--- src/rtl/decode_sched_pkg.sv ---
// -----------------------------------------------------------------------------
// decode_sched_pkg
//   Shared definitions for the LZS decode-engine scheduler: FSM state
//   encodings (3-bit, legacy values kept), engine flush length, counter
//   widths and a saturating increment helper.
// -----------------------------------------------------------------------------
package decode_sched_pkg;

  typedef enum logic [2:0] {
    S_IDLE = 3'd0,
    S_ARB  = 3'd1,
    S_CLR  = 3'd2,
    S_RUN  = 3'd3,
    S_FIN  = 3'd4
  } state_e;

  localparam int unsigned CLR_CYCLES = 2;   // engine flush cycles
  localparam int unsigned CLR_W      = 1;   // width of flush-cycle counter
  localparam int unsigned WORD_CNT_W = 16;
  localparam int unsigned WDOG_W     = 12;

  function automatic logic [WORD_CNT_W-1:0] sat_inc(input logic [WORD_CNT_W-1:0] v);
    return (v == '1) ? v : v + 1'b1;
  endfunction

endpackage

--- src/rtl/decode_sched_rr_arbiter.sv ---
// -----------------------------------------------------------------------------
// rr_arbiter
//   Combinational round-robin pick: first requester at or after ptr_i,
//   wrapping modulo NCH.
// Ports:
//   req_i  [NCH-1:0]  request vector
//   ptr_i  [CW-1:0]   search start index
//   idx_o  [CW-1:0]   chosen index (0 when none)
//   any_o             at least one request present
// -----------------------------------------------------------------------------
module rr_arbiter #(
  parameter int unsigned NCH = 4,
  parameter int unsigned CW  = 2
) (
  input  logic [NCH-1:0] req_i,
  input  logic [CW-1:0]  ptr_i,
  output logic [CW-1:0]  idx_o,
  output logic           any_o
);

  always_comb begin : p_pick
    int unsigned s;
    logic [CW-1:0] k;
    idx_o = '0;
    any_o = 1'b0;
    s     = 0;
    k     = '0;
    for (int unsigned i = 0; i < NCH; i++) begin
      s = 32'(ptr_i) + i;
      if (s >= NCH) s = s - NCH;
      k = CW'(s);
      if (!any_o && req_i[k]) begin
        any_o = 1'b1;
        idx_o = k;
      end
    end
  end

endmodule

--- src/rtl/decode_sched.sv ---
// -----------------------------------------------------------------------------
// decode_sched
//   Shares one LZS decode engine among NCH source channels. Round-robin
//   selects a requesting channel, flushes the engine for two cycles, muxes
//   that channel's source FIFO to the engine, counts emitted words and acks
//   the channel when the engine signals end-of-stream.
//   Optional watchdog: define DECODE_SCHED_WDOG_EN to abort a job whose
//   engine is silent for WDOG cycles (ch_err pulse instead of ch_ack).
// Ports:
//   clk, rstn                 clock, async active-low reset
//   ch_req/ch_src_empty [NCH] per-channel job request / source FIFO empty
//   ch_src_getn [NCH]         per-channel FIFO read strobe (active-low)
//   ch_ack/ch_err [NCH]       job-complete / watchdog-abort pulses
//   eng_rst, eng_ce           engine sync reset and clock enable
//   eng_src_empty/getn        muxed FIFO empty to / read strobe from engine
//   eng_valid, eng_done       engine word valid / end-of-stream
//   fo_full                   output FIFO full (engine stalls on it)
//   grant_idx [CW]            channel owning the engine
//   busy, word_cnt [16]       not idle / words emitted by current job
// -----------------------------------------------------------------------------
module decode_sched
  import decode_sched_pkg::*;
#(
  parameter int unsigned NCH  = 4,
  parameter int unsigned CW   = 2,
  parameter int unsigned WDOG = 4095
) (
  input  logic                  clk,
  input  logic                  rstn,
  input  logic [NCH-1:0]        ch_req,
  input  logic [NCH-1:0]        ch_src_empty,
  output logic [NCH-1:0]        ch_src_getn,
  output logic [NCH-1:0]        ch_ack,
  output logic [NCH-1:0]        ch_err,
  output logic                  eng_rst,
  output logic                  eng_ce,
  output logic                  eng_src_empty,
  input  logic                  eng_src_getn,
  input  logic                  eng_valid,
  input  logic                  eng_done,
  input  logic                  fo_full,
  output logic [CW-1:0]         grant_idx,
  output logic                  busy,
  output logic [WORD_CNT_W-1:0] word_cnt
);

  state_e                state_q, state_d;
  logic [CW-1:0]         grant_q, grant_d;
  logic [CW-1:0]         ptr_q, ptr_d;
  logic [CLR_W-1:0]      clr_q, clr_d;
  logic [WORD_CNT_W-1:0] cnt_q, cnt_d;
  logic                  abort_q, abort_d;
  logic                  wd_hit;

  logic [CW-1:0]         arb_idx;
  logic                  arb_any;

  rr_arbiter #(
    .NCH (NCH),
    .CW  (CW)
  ) u_arb (
    .req_i (ch_req),
    .ptr_i (ptr_q),
    .idx_o (arb_idx),
    .any_o (arb_any)
  );

  always_comb begin
    state_d = state_q;
    grant_d = grant_q;
    ptr_d   = ptr_q;
    clr_d   = clr_q;
    cnt_d   = cnt_q;
    abort_d = abort_q;
    case (state_q)
      S_IDLE: if (|ch_req) state_d = S_ARB;
      S_ARB: begin
        // A request withdrawn between IDLE and ARB leaves nothing to grant.
        if (arb_any) begin
          grant_d = arb_idx;
          ptr_d   = (32'(arb_idx) == NCH - 1) ? '0 : arb_idx + 1'b1;
          clr_d   = '0;
          abort_d = 1'b0;
          state_d = S_CLR;
        end else begin
          state_d = S_IDLE;
        end
      end
      S_CLR: begin
        cnt_d = '0;
        if (clr_q == CLR_W'(CLR_CYCLES - 1)) state_d = S_RUN;
        else                                 clr_d   = clr_q + 1'b1;
      end
      S_RUN: begin
        if (eng_valid) cnt_d = sat_inc(cnt_q);
        if (eng_done) begin
          state_d = S_FIN;
        end else if (wd_hit) begin
          abort_d = 1'b1;
          state_d = S_FIN;
        end
      end
      S_FIN:   state_d = S_IDLE;
      default: state_d = S_IDLE;
    endcase
  end

  always_ff @(posedge clk or negedge rstn) begin
    if (!rstn) begin
      state_q <= S_IDLE;
      grant_q <= '0;
      ptr_q   <= '0;
      clr_q   <= '0;
      cnt_q   <= '0;
      abort_q <= 1'b0;
    end else begin
      state_q <= state_d;
      grant_q <= grant_d;
      ptr_q   <= ptr_d;
      clr_q   <= clr_d;
      cnt_q   <= cnt_d;
      abort_q <= abort_d;
    end
  end

  always_comb begin
    eng_rst       = 1'b1;
    eng_ce        = 1'b0;
    eng_src_empty = 1'b1;
    ch_src_getn   = '1;
    ch_ack        = '0;
    case (state_q)
      S_CLR: eng_ce = 1'b1;
      S_RUN: begin
        eng_rst              = 1'b0;
        eng_ce               = 1'b1;
        eng_src_empty        = ch_src_empty[grant_q];
        ch_src_getn[grant_q] = eng_src_getn;
      end
      S_FIN: if (!abort_q) ch_ack[grant_q] = 1'b1;
      default: ;
    endcase
  end

`ifdef DECODE_SCHED_WDOG_EN
  logic [WDOG_W-1:0] wd_q, wd_d;

  // Counts only cycles where the engine could progress but does nothing;
  // output back-pressure freezes the count.
  always_comb begin
    wd_d   = wd_q;
    wd_hit = 1'b0;
    if (state_q != S_RUN) begin
      wd_d = '0;
    end else if (eng_valid || !eng_src_getn) begin
      wd_d = '0;
    end else if (!fo_full) begin
      if (wd_q == WDOG_W'(WDOG - 1)) wd_hit = 1'b1;
      wd_d = wd_q + 1'b1;
    end
  end

  always_ff @(posedge clk or negedge rstn) begin
    if (!rstn) wd_q <= '0;
    else       wd_q <= wd_d;
  end

  always_comb begin
    ch_err = '0;
    if (state_q == S_FIN && abort_q) ch_err[grant_q] = 1'b1;
  end
`else
  logic              unused_fo_full;
  logic [WDOG_W-1:0] unused_wdog;
  assign wd_hit         = 1'b0;
  assign ch_err         = '0;
  assign unused_fo_full = fo_full;
  assign unused_wdog    = WDOG_W'(WDOG);
`endif

  assign grant_idx = grant_q;
  assign busy      = (state_q != S_IDLE);
  assign word_cnt  = cnt_q;

endmodule

--- config.mk ---
export PLATFORM = asap7
export DESIGN_NAME = decode_sched
export DESIGN_NICKNAME = d
export VERILOG_FILES = /design/src/rtl/decode_sched_pkg.sv /design/src/rtl/decode_sched_rr_arbiter.sv /design/src/rtl/decode_sched.sv
export SDC_FILE = /design/constraint.sdc
export NUM_CORES = 1
export LEC_CHECK = 0
export ABC_AREA = 1
export BUFFER_PORTS_ARGS = -buffer_cell BUFx2_ASAP7_75t_R
export CELL_PAD_IN_SITES_DETAIL_PLACEMENT = 0
export CELL_PAD_IN_SITES_GLOBAL_PLACEMENT = 1
export CORE_MARGIN = 0.75
export CORE_UTILIZATION = 39
export CORNER = TC
export DETAILED_ROUTE_END_ITERATION = 7
export PLACE_DENSITY_LB_ADDON = 0.1
export SLEW_MARGIN = 20
export SYNTH_ARGS = -nofsm -noshare
export SYNTH_HDL_FRONTEND = slang
export SYNTH_SLANG_ARGS = --single-unit
--- constraint.sdc ---
# times in ps, capacitances in fF
create_clock -name clk -period 280 [get_ports clk]
set_input_delay 14 -clock clk [delete_from_list [all_inputs] [get_ports clk]]
set_output_delay 14 -clock clk [all_outputs]
set_load 5 [all_outputs]
# [Word level (Yosys, flattened, before mapping)]
# Index checks and enable logic that the tools add are counted.
[word_totals] ff_bits=24 inputBits=14 output_inout_bits=34 elab_cells=97
[op_classes] addsub=10 n_lt_le_gt_ge=10 n_eq_ne=12 mux=41 bitwise=2 n_reduce_logical=17
[op_table] cell="$mux W16" count=2
[op_table] cell="$pmux W16 S2" count=1
[op_table] cell="$mux W2" count=10
[op_table] cell="$add A16 B1 Y16 const B" count=1
[op_table] cell="$eq A16 B16 Y1 const B" count=1
[op_table] cell="$lt A2 B3 Y1 const B" count=5
[op_table] cell="$mux W1" count=15
[op_table] cell="$ne A2 B2 Y1 const B" count=6
[op_table] cell="$pmux W3 S4" count=1
[op_table] cell="$bmux W1 S2" count=5
[op_table] cell="$ge A3 B3 Y1 const B" count=3
[op_table] cell="$mux W3" count=3
[op_table] cell="$mux W4" count=2
[op_table] cell="$sub A2 B1 Y2 const B" count=4
[op_table] cell="$add A2 B2 Y3 const B" count=2
[op_table] cell="$eq A3 B2 Y1 const B" count=2
[op_table] cell="$reduce_and A3 Y1" count=2
[op_table] cell="$logic_and A1 B1 Y1" count=4
[op_table] cell="$not A4 Y4" count=1
[op_table] cell="$or A4 B4 Y4" count=1
[op_table] cell="$reduce_and A2 Y1" count=2
[op_table] cell="$reduce_bool A2 Y1" count=2
[op_table] cell="$reduce_or A4 Y1" count=1
[op_table] cell="$add A2 B1 Y3 const B" count=1
[op_table] cell="other kinds (13)" count=15

# [Logic depth before layout (Yosys ltp)]
# Gate-level depths: netlist of run 1.
[depth] depth_word=16 depth_mapped=12 mapped_depth_nobuf=11

# [Hierarchy]
# From an unflattened synthesis of run 1, not the netlist that was laid out.
[unflattened] cells_unflattened=263 hier_area_um2=32.747
[by_module_without_submodules] mod="decode_sched" n_inst=1 cells_each=215 area_each_um2=27.163 seq_area_each_um2=9.098
[by_module_without_submodules] mod="rr_arbiter" n_inst=1 cells_each=48 area_each_um2=5.584 seq_area_each_um2=0.000

# [Worst setup path after synthesis of run 1]
# OpenSTA, ideal clock, no wires.
[synth_timing] path_type="flip-flop to flip-flop" start="reg cnt_q[6], in the netlist word_cnt[6]" end="reg cnt_q[12], in the netlist word_cnt[12]" setup_ps=23.8 arrival_time_ps=272.3 required_ps=256.2 slack_ps=-16.1 stages_incl_launch_ff=10 path_buffers=1 period_less_slack_ps=296.1 cell_sequence="DFFASRHQNx1 INVx4 NAND2x2 OR3x2 NOR2x2 AOI21x1 INVx3 BUFx6f NAND2x1 OAI21x1"
[synth_via] elab_chain_cells=4 elab_cells_between_ends=7 classes_between="1 x add/sub; 2 x eq/ne; 3 x mux; 1 x reduce/logical"
[synth_rtl] element="start: declaration" line_no="decode_sched.sv:51" text="logic [WORD_CNT_W-1:0] cnt_q, cnt_d;"
[synth_rtl] element="start signal: assignment" line_no="decode_sched.sv:121" text="cnt_q <= cnt_d;"
[synth_rtl] element="$add A16 B1 Y16" line_no="decode_sched_pkg.sv:23" text="return (v == '1) ? v : v + 1'b1;"
[synth_rtl] element="$mux W16" line_no="decode_sched_pkg.sv:23"
[synth_rtl] element="$mux W16" line_no="decode_sched.sv:95" text="if (eng_valid) cnt_d = sat_inc(cnt_q);"
[synth_rtl] element="$pmux W16 S2" line_no="decode_sched.sv:75" text="case (state_q)"
# Parallel ways exist; a longest one is shown, timed or not. The select of a mux whose other input is x is not followed.
# A chain may end at the register's enable or synchronous reset.

# [Worst setup path in the final report of run 1]
[layout_timing] start="reg ptr_q[0]" end="reg ptr_q[1]"
[layout_via] elab_chain_cells=16 elab_cells_between_ends=41 classes_between="8 x add/sub; 4 x order compare; 1 x eq/ne; 21 x mux; 7 x reduce/logical"
[layout_rtl] element="start: declaration" line_no="decode_sched.sv:49" text="logic [CW-1:0] ptr_q, ptr_d;"
[layout_rtl] element="start signal: assignment" line_no="decode_sched.sv:119" text="ptr_q <= ptr_d;"
[layout_rtl] element="parallel branches: the longest is 16 deep, another holds $add A2 B1 Y3"
# Several ways; the timed one is not identified. The select of a mux whose other input is x is not followed.

==> results of run 1 <==
-- timing repair --
item,4_1_cts,5_1_grt
hold buffers,2,0
setup buffers,12,16
setup endpoints to repair,8,25
resized for setup,16,11
pin swaps,9,9
gates cloned,1,2
endpoints found under the hold margin,24,0
-- placed cells by master, fill, tap and decap left out --
cell	synthesis	routed
AND2x2_ASAP7_75t_R	11	11
AND3x1_ASAP7_75t_R	22	20
AND3x2_ASAP7_75t_R	1	2
AND3x4_ASAP7_75t_R	0	1
AND4x1_ASAP7_75t_R	1	1
AO21x1_ASAP7_75t_R	12	12
AOI21x1_ASAP7_75t_R	14	14
AOI22x1_ASAP7_75t_R	1	1
BUFx2_ASAP7_75t_R	5	38
BUFx3_ASAP7_75t_R	4	61
BUFx6f_ASAP7_75t_R	3	5
DFFASRHQNx1_ASAP7_75t_R	24	24
INVx1_ASAP7_75t_R	30	29
INVx2_ASAP7_75t_R	6	5
INVx3_ASAP7_75t_R	2	4
INVx4_ASAP7_75t_R	1	2
NAND2x1_ASAP7_75t_R	28	23
NAND2x2_ASAP7_75t_R	6	11
NAND3x1_ASAP7_75t_R	1	1
NOR2x1_ASAP7_75t_R	34	34
NOR2x2_ASAP7_75t_R	2	2
NOR3x1_ASAP7_75t_R	1	1
OA21x2_ASAP7_75t_R	5	5
OAI21x1_ASAP7_75t_R	22	22
OR2x2_ASAP7_75t_R	1	1
OR3x1_ASAP7_75t_R	9	9
OR3x2_ASAP7_75t_R	1	1
OR4x1_ASAP7_75t_R	1	1
OR5x1_ASAP7_75t_R	1	1
TIEHIx1_ASAP7_75t_R	1	24
TIELOx1_ASAP7_75t_R	1	4
XNOR2x2_ASAP7_75t_R	1	1
XOR2x2_ASAP7_75t_R	4	4
-- layout make-up --
cell class	instances	area [um^2]
tie	28	1.225
sequential	24	9.098
timing repair buffer	101	8.617
inverter	39	1.954
timing repair inverter	1	0.07290
tap	64	1.866
multi-input combinational	179	18.33
fill	481	34.67
clock buffer	3	0.2187
-- cell families (layout without fill, tap and decap cells) --
family,count (synthesis),after routing
simple gates,120,120
compound gates,54,54
buf+inv,52,144
flops,24,24
xor+xnor,5,5
other cells,2,28
-- final timing paths --
kind | to | cells after the start | slack, ps
setup / recovery | ptr_q[1]$_DFFE_PN0P_ | 10 | -8
hold / removal | state_q[1]$_DFFE_PN0P_ | 3 | 1
setup reg to reg | ptr_q[1]$_DFFE_PN0P_ | 10 | -8
hold reg to reg | word_cnt[1]$_DFFE_PN0P_ | 2 | 71
max in group asynchronous | word_cnt[5]$_DFFE_PN0P_ | 3 | 246
min in group clk | state_q[0]$_DFFE_PN0P_ | 6 | 4
-- synthesized netlist by cell type (all sizes together) --
cell type / n
NOR3: 1
AOI22: 1
OAI21: 22
BUF: 13
NAND3: 1
OR4: 1
AO21: 12
OR5: 1
OR2: 1
OR3: 10
AND2: 11
OA21: 5
DFFASRHQN: 24
XNOR2: 1
NAND2: 34
XOR2: 4
TIELO: 1
AND4: 1
INV: 39
AOI21: 14
AND3: 23
TIEHI: 1
NOR2: 36
-- power groups by stage --
stage	combinational, mW	clock [mW]	sequential [mW]
6_report	0.657	0.0436	0.137
4_1_cts	0.600	0.0441	0.137
3_3_place_gp	0.550	0	0.139
2_1_floorplan	0.459	0	0.131
5_1_grt	0.686	0.0474	0.139
3_5_place_dp	0.551	0	0.138
-- metrics by stage --
| stage | cells | hold WS [ps] | TNS, ps | util [%] |
|---|---|---|---|---|
| 2_1_floorplan | 283 | -7.163 | -48.48 | - |
| 3_3_place_gp | 403 | 35.12 | -7.815 | 49.50 |
| 3_5_place_dp | 403 | 37.09 | -10.91 | 49.50 |
| 4_1_cts | 421 | 3.367 | -17.92 | 52.11 |
| 5_1_grt | 439 | 4.283 | -115.1 | 54.41 |
| 6_report | 439 | 0.9678 | -13.80 | 54.41 |
-- sequential cells by signal, summed over array words and instances (netlist names) --
register and count:
clr_q 1, word_cnt 16, grant_idx 2, state_q 3, ptr_q 2
-- per-layer routing --
layer / global-route usage, % / share of wire (%) / up-vias
M7: 0 / 0 / -
M6: 0 / 0 / 0
M5: 1.992 / 2.1 / 0
M4: 2.060 / 7.4 / 18
M3: 15.07 / 50 / 99
M2: 17.08 / 41 / 1406
M1: - / - / 1022
-- worst max-delay path, stage by stage (launching register included) --
cell                     delay [ps]
DFFASRHQNx1_ASAP7_75t_R          72
BUFx3_ASAP7_75t_R                33
XNOR2x2_ASAP7_75t_R              44
OAI21x1_ASAP7_75t_R              13
NAND2x2_ASAP7_75t_R              16
BUFx3_ASAP7_75t_R                21
AOI21x1_ASAP7_75t_R              12
NAND2x1_ASAP7_75t_R              11
AOI21x1_ASAP7_75t_R              17
AOI21x1_ASAP7_75t_R              19
NAND2x2_ASAP7_75t_R              14
==> reports/qor.log, run 1 <==
qor: yosys.netlist_area 30.40 um^2
qor: place.placement.io_buffers 42
qor: routing.post-route-drc-count 0
qor: pwr.design_power_total 0.8380 mW
qor: timing.worst_clock_skew 6.714 ps
qor: worst_setup_path.worst_setup_path_start_kind flop
qor: clock_network.clk_latency 52 ps
qor: place.dpl-instance-area 37.65 um^2
qor: timing.clock.fmax 3474 MHz
qor: pwr.p_leak 35.52 nW
qor: yosys.synth-compound-area-share 19.42%
qor: cells_and_area.layout.nets 391
qor: yosys.ys.warnings.count 1
qor: worst_setup_path.worstPathArrival 325 ps
qor: worst_setup_path.critical_path_required 317 ps
qor: global_route.total_routing_resource_utilization_after_global_routing 7.485%
qor: timing.period_share 102.8%
qor: cells_and_area.layout.cell_area.non_filler 41.38 um^2
qor: clock_network.clkTransAtPathRegs 46 ps
qor: worst_setup_path.critical_path_capture_point_type flop
qor: worst_setup_path.path_class reg -> reg
qor: yosys.synth_sequential_area_ratio 29.93%
qor: die.pin_count 48
qor: routing.wire_per_inst 1.533 um
qor: routing.route.m3.wl 335 um
qor: yosys.synthesized_area_fraction_occupied_by_adder_cells 0%
qor: timing.hold_viol 0
qor: yosys.synth_top_area_cell DFFASRHQNx1_ASAP7_75t_R
qor: place.place_worst_setup_slack -10.91 ps
qor: pwr.power_report.internal_total 0.4156 mW
qor: cells_and_area.share_of_cells_above_drive_strength_1 41.07%
qor: worst_setup_path.rr_startpoint ptr_q[0]$_DFFE_PN0P_
qor: yosys.synth-simple-area-share 36.83%
qor: worst_setup_path.critical_path.startpoint ptr_q[0]$_DFFE_PN0P_
qor: run_status.status finished with violations
qor: yosys.synth_top_cell_area_share 29.93%
qor: clock_network.cts_max_path_buffers 2
qor: cells_and_area.area_delta_synth_final 36.12%
qor: yosys.main_combinational_cell_family_by_area_after_synthesis simple AND/OR/NAND/NOR gates
qor: pwr.clkPwrFrac 5.2%
qor: timing.finalCriticalPeriod 287.9 ps
qor: pwr.pwr_per_cell_area 20250 nW/um^2
qor: cells_and_area.number_of_diodes 0
qor: clock_network.tritoncts_num_sinks 24
qor: yosys.synth-seq-cells 24
qor: clock_network.cts.htree.levels 1
qor: routing.detailedRoute.firstIterationViolations 32
qor: die.fp.coreArea 76.05 um^2
qor: place.dp_hpwl 488.3 um
qor: global_route.number_of_global_route_vias_before_repair 2320
qor: timing.finalSetupViolCount 4
qor: yosys.yosys.area_share.xor_xnor 2.638%
qor: clock_network.cts_root_buf BUFx2_ASAP7_75t_R
qor: timing.final_report_max_slew_violation_count 0
qor: die.die_height 10.33 um
qor: clock_network.numCtsBuffers 3
qor: yosys.synthDistinctLibCells 33
qor: pwr.combPwrFrac 78.4%
qor: pwr.power.share.sequential 16.4%
qor: yosys.post_synth_inst_count 257
qor: routing.detail_route.wirelength.m2 273 um
qor: global_route.grt_start_max_net_pins 25
qor: clock_network.cts_tree built
qor: die.die_width 10.33 um
qor: yosys.post_synth.cell_area_avg 0.1183 um^2
qor: routing.m4WireLength 50 um
qor: routing.antenna_left 0
qor: global_route.wire_length_of_the_first_global_routing_pass 1.060 mm
qor: worst_setup_path.timing.critical_path.fanout_max 6
qor: die.start_util 39.97%
qor: die.total_die_area 106.7 um^2
qor: timing.final_critical_path_setup_slack -7.892 ps
qor: pwr.power.switching_fraction 50.40%
qor: die.std_cell_rows 32
qor: timing.worstMarginPinSlew 113.7 ps
qor: worst_hold_path.hold_path_class in -> async
qor: routing.dr.pass1.iters 2
qor: timing.setup_repair_after_global_routing_missed_its_margin yes
qor: timing.worst_slew_margin_rel 64.46%
qor: run.cap_viol_max_count 0
qor: routing.detail_route.vias_per_cell 5.797
qor: pwr.netSwitchingPower 0.4224 mW
qor: routing.detailroute.via_count 2545
qor: global_route.gr-total-overflow 0
qor: routing.routed_wl 673 um
qor: yosys.synth_top_cells_by_area DFFASRHQNx1_ASAP7_75t_R 30%, NOR2x1_ASAP7_75t_R 9.8%, OAI21x1_ASAP7_75t_R 8.4%
qor: place.gp_routability_congestion 0.5182
qor: run_status.violations_in_the_final_reports setup timing
qor: pwr.vdd_drop_max 4.045 mV
(Power assumes the default switching activity.)
==> inputs of run 2 (changes only) <==
- CELL_PAD_IN_SITES_DETAIL_PLACEMENT: 0 -> default
- CELL_PAD_IN_SITES_GLOBAL_PLACEMENT: 1 -> default
- CORE_UTILIZATION: 39 -> 51
- GPL_ROUTABILITY_DRIVEN: default -> 0
- PLACE_DENSITY: default -> 0.79
- PLACE_DENSITY_LB_ADDON: 0.1 -> default
- SKIP_LAST_GASP: default -> 1
==> reports/qor.log, run 2 (synthesis results as in run 1) <==
qor: run_status.violations_in_the_final_reports setup timing
qor: clock_network.cts.htree.levels 1
qor: routing.route.m3.wl 316 um
qor: clock_network.cts_max_path_buffers 2
qor: pwr.clkPwrFrac 4.9%
qor: run_status.status finished with violations
qor: run.cap_viol_max_count 0
qor: die.die_height 9.220 um
qor: pwr.pwr_per_cell_area 20560 nW/um^2
qor: timing.finalSetupViolCount 7
qor: timing.final_critical_path_setup_slack -10.74 ps
qor: timing.worstMarginPinSlew 108.2 ps
qor: worst_hold_path.hold_path_class in -> async
qor: routing.detailedRoute.firstIterationViolations 17
qor: die.die_width 9.220 um
qor: worst_setup_path.worst_path_largest_cell_delay 72 ps
qor: pwr.vdd_drop_max 4.460 mV
qor: cells_and_area.share_of_cells_above_drive_strength_1 41.87%
qor: place.place_worst_setup_slack -7.767 ps
qor: clock_network.clkTransAtPathRegs 39 ps
qor: worst_setup_path.path_class reg -> reg
qor: place.placement.io_buffers 42
qor: routing.detail_route.vias_per_cell 5.910
qor: clock_network.numCtsBuffers 3
qor: clock_network.tritoncts_num_sinks 24
qor: timing.worst_clock_skew 4.860 ps
qor: worst_setup_path.critPathTopFamily simple AND/OR/NAND/NOR gates
qor: worst_setup_path.critical_path_capture_point_type flop
qor: cells_and_area.number_of_diodes 0
qor: routing.detail_route.wirelength.m2 220 um
qor: pwr.power.switching_fraction 50.17%
qor: pwr.combPwrFrac 79.5%
qor: routing.top_layer M5
qor: die.std_cell_rows 28
qor: clock_network.cts_root_buf BUFx2_ASAP7_75t_R
qor: clock_network.clk_latency 50 ps
qor: cells_and_area.largest_register_ffs 16
qor: die.total_die_area 85.01 um^2
qor: global_route.grt_start_max_net_pins 25
qor: cells_and_area.final_cell_mix 55 x BUFx3_ASAP7_75t_R, 44 x BUFx2_ASAP7_75t_R, 34 x NOR2x1_ASAP7_75t_R
qor: routing.dr.pass1.iters 4
qor: die.start_util 52.44%
qor: global_route.number_of_global_route_vias_before_repair 2283
qor: die.pin_count 48
qor: worst_setup_path.worstPathArrival 327 ps
qor: worst_setup_path.worst_setup_path_start_kind flop
qor: routing.routed_wl 616 um
qor: timing.setup_repair_after_global_routing_missed_its_margin yes
qor: place.dp_hpwl 449.3 um
qor: global_route.wire_length_of_the_first_global_routing_pass 956 um
qor: cells_and_area.fin_cells 431
qor: pwr.power_report.internal_total 0.4242 mW
qor: pwr.netSwitchingPower 0.4272 mW
qor: worst_setup_path.critical_path_buf_inv_count 3
qor: cells_and_area.layout_commonest_cell BUFx3_ASAP7_75t_R
qor: routing.post-route-drc-count 0
qor: pwr.p_leak 35.31 nW
qor: die.fp.coreArea 57.97 um^2
qor: worst_setup_path.critical_path_cell_with_the_highest_stage_delay DFFASRHQNx1_ASAP7_75t_R
qor: pwr.power.share.sequential 15.6%
qor: timing.hold_viol 0
qor: timing.period_share 103.8%
qor: worst_setup_path.cp_cell_instances BUFx6f > NAND2x1 > INVx2 > NOR2x1 > BUFx3 > NOR2x1 > NOR2x1 > NAND2x1 > NAND2x1 > AOI21x1 > AOI21x1 > NAND2x2
qor: cells_and_area.area_delta_synth_final 36.21%
qor: global_route.total_routing_resource_utilization_after_global_routing 8.365%
qor: worst_setup_path.timing.critical_path.fanout_max 6
qor: global_route.gr-total-overflow 0
qor: pwr.design_power_total 0.8514 mW
qor: routing.wire_per_inst 1.429 um
qor: worst_setup_path.critical_path_required 316 ps
qor: routing.antenna_left 0
qor: timing.clock.fmax 3439 MHz
qor: timing.finalCriticalPeriod 290.7 ps
qor: clock_network.cts_tree built
qor: routing.detailroute.via_count 2547
qor: timing.worst_slew_margin_rel 66.17%
qor: timing.final_report_max_slew_violation_count 0
qor: cells_and_area.layout.nets 391
qor: routing.m4WireLength 64 um
qor: cells_and_area.final_util 71.43%
qor: place.numPlacedInstances 392
run 2: cell count changes in the layout (fill, tap and decap cells not counted), moves of 2 or more:
cell	previous run	this run
NAND2x1_ASAP7_75t_R	23	20
BUFx2_ASAP7_75t_R	38	44
NAND2x2_ASAP7_75t_R	11	14
BUFx3_ASAP7_75t_R	61	55
AND3x2_ASAP7_75t_R	2	0
run 2: area by class of cell:
cell class | count | area (um^2)
clock buffers | 3 | 0.2187
fillers | 310 | 16.56
inverters | 39 | 1.983
multi-input cells | 179 | 18.65
flip-flops and latches | 24 | 9.098
well taps | 56 | 1.633
tie cells | 28 | 1.225
repair buffers | 101 | 8.529
repair inverters | 1 | 0.07290
run 2: power groups by stage:
| stage | Sequential, mW | Combinational, mW | Clock [mW] |
|---|---|---|---|
| 4_1_cts | 0.139 | 0.566 | 0.0417 |
| 3_5_place_dp | 0.141 | 0.540 | 0 |
| 3_3_place_gp | 0.140 | 0.535 | 0 |
| 5_1_grt | 0.134 | 0.707 | 0.0443 |
| 6_report | 0.133 | 0.677 | 0.0415 |
| 2_1_floorplan | 0.131 | 0.459 | 0 |
run 2: stage by stage:
step / TNS [ps] / cell area, um^2 / hold WS, ps
final: -37.92 / 41.41 / 1.658
after global routing: -158.3 / 41.41 / 3.699
after CTS: -15.71 / 38.37 / 4.503
after detailed placement: -7.767 / 37.21 / 34.18
after global placement: -3.426 / 37.21 / 35.49
after floorplan: -48.48 / 31.83 / -7.163
run 2: metal layers:
metal	global-route usage [%]	up-vias
M1	-	1022
M4	2.856	27
M7	0	-
M5	1.895	0
M3	17.14	151
M6	0	0
M2	18.62	1347
run 2: worst reg2reg max path, delay by kind of cell (launching register included):
family | cells | stage delay (ps)
compound gates | 2 | 33
flops | 1 | 72
simple gates | 7 | 108
buf+inv | 3 | 65
run 2: path summary, 6_finish.rpt:
check | endpoint | from | slack, ps | cells after the start
min in group clk | state_q[1]$_DFFE_PN0P_ | eng_done | 24 | 7
max in group asynchronous | ptr_q[1]$_DFFE_PN0P_ | rstn | 248 | 3
min | state_q[2]$_DFFE_PN0P_ | rstn | 2 | 3
max reg2reg | ptr_q[1]$_DFFE_PN0P_ | ptr_q[0]$_DFFE_PN0P_ | -11 | 12
max | ptr_q[1]$_DFFE_PN0P_ | ptr_q[0]$_DFFE_PN0P_ | -11 | 12
min reg2reg | clr_q$_DFFE_PN0P_ | clr_q$_DFFE_PN0P_ | 74 | 2
run 2: repair_timing:
action / CTS / global route
hold buffers: 3 / 0
endpoints found under the setup margin: 3 / 21
setup buffers: 4 / 26
cloned: 1 / 2
pin swaps: 10 / 22
endpoints found under the hold margin: 26 / 0
gates resized for setup: 9 / 17
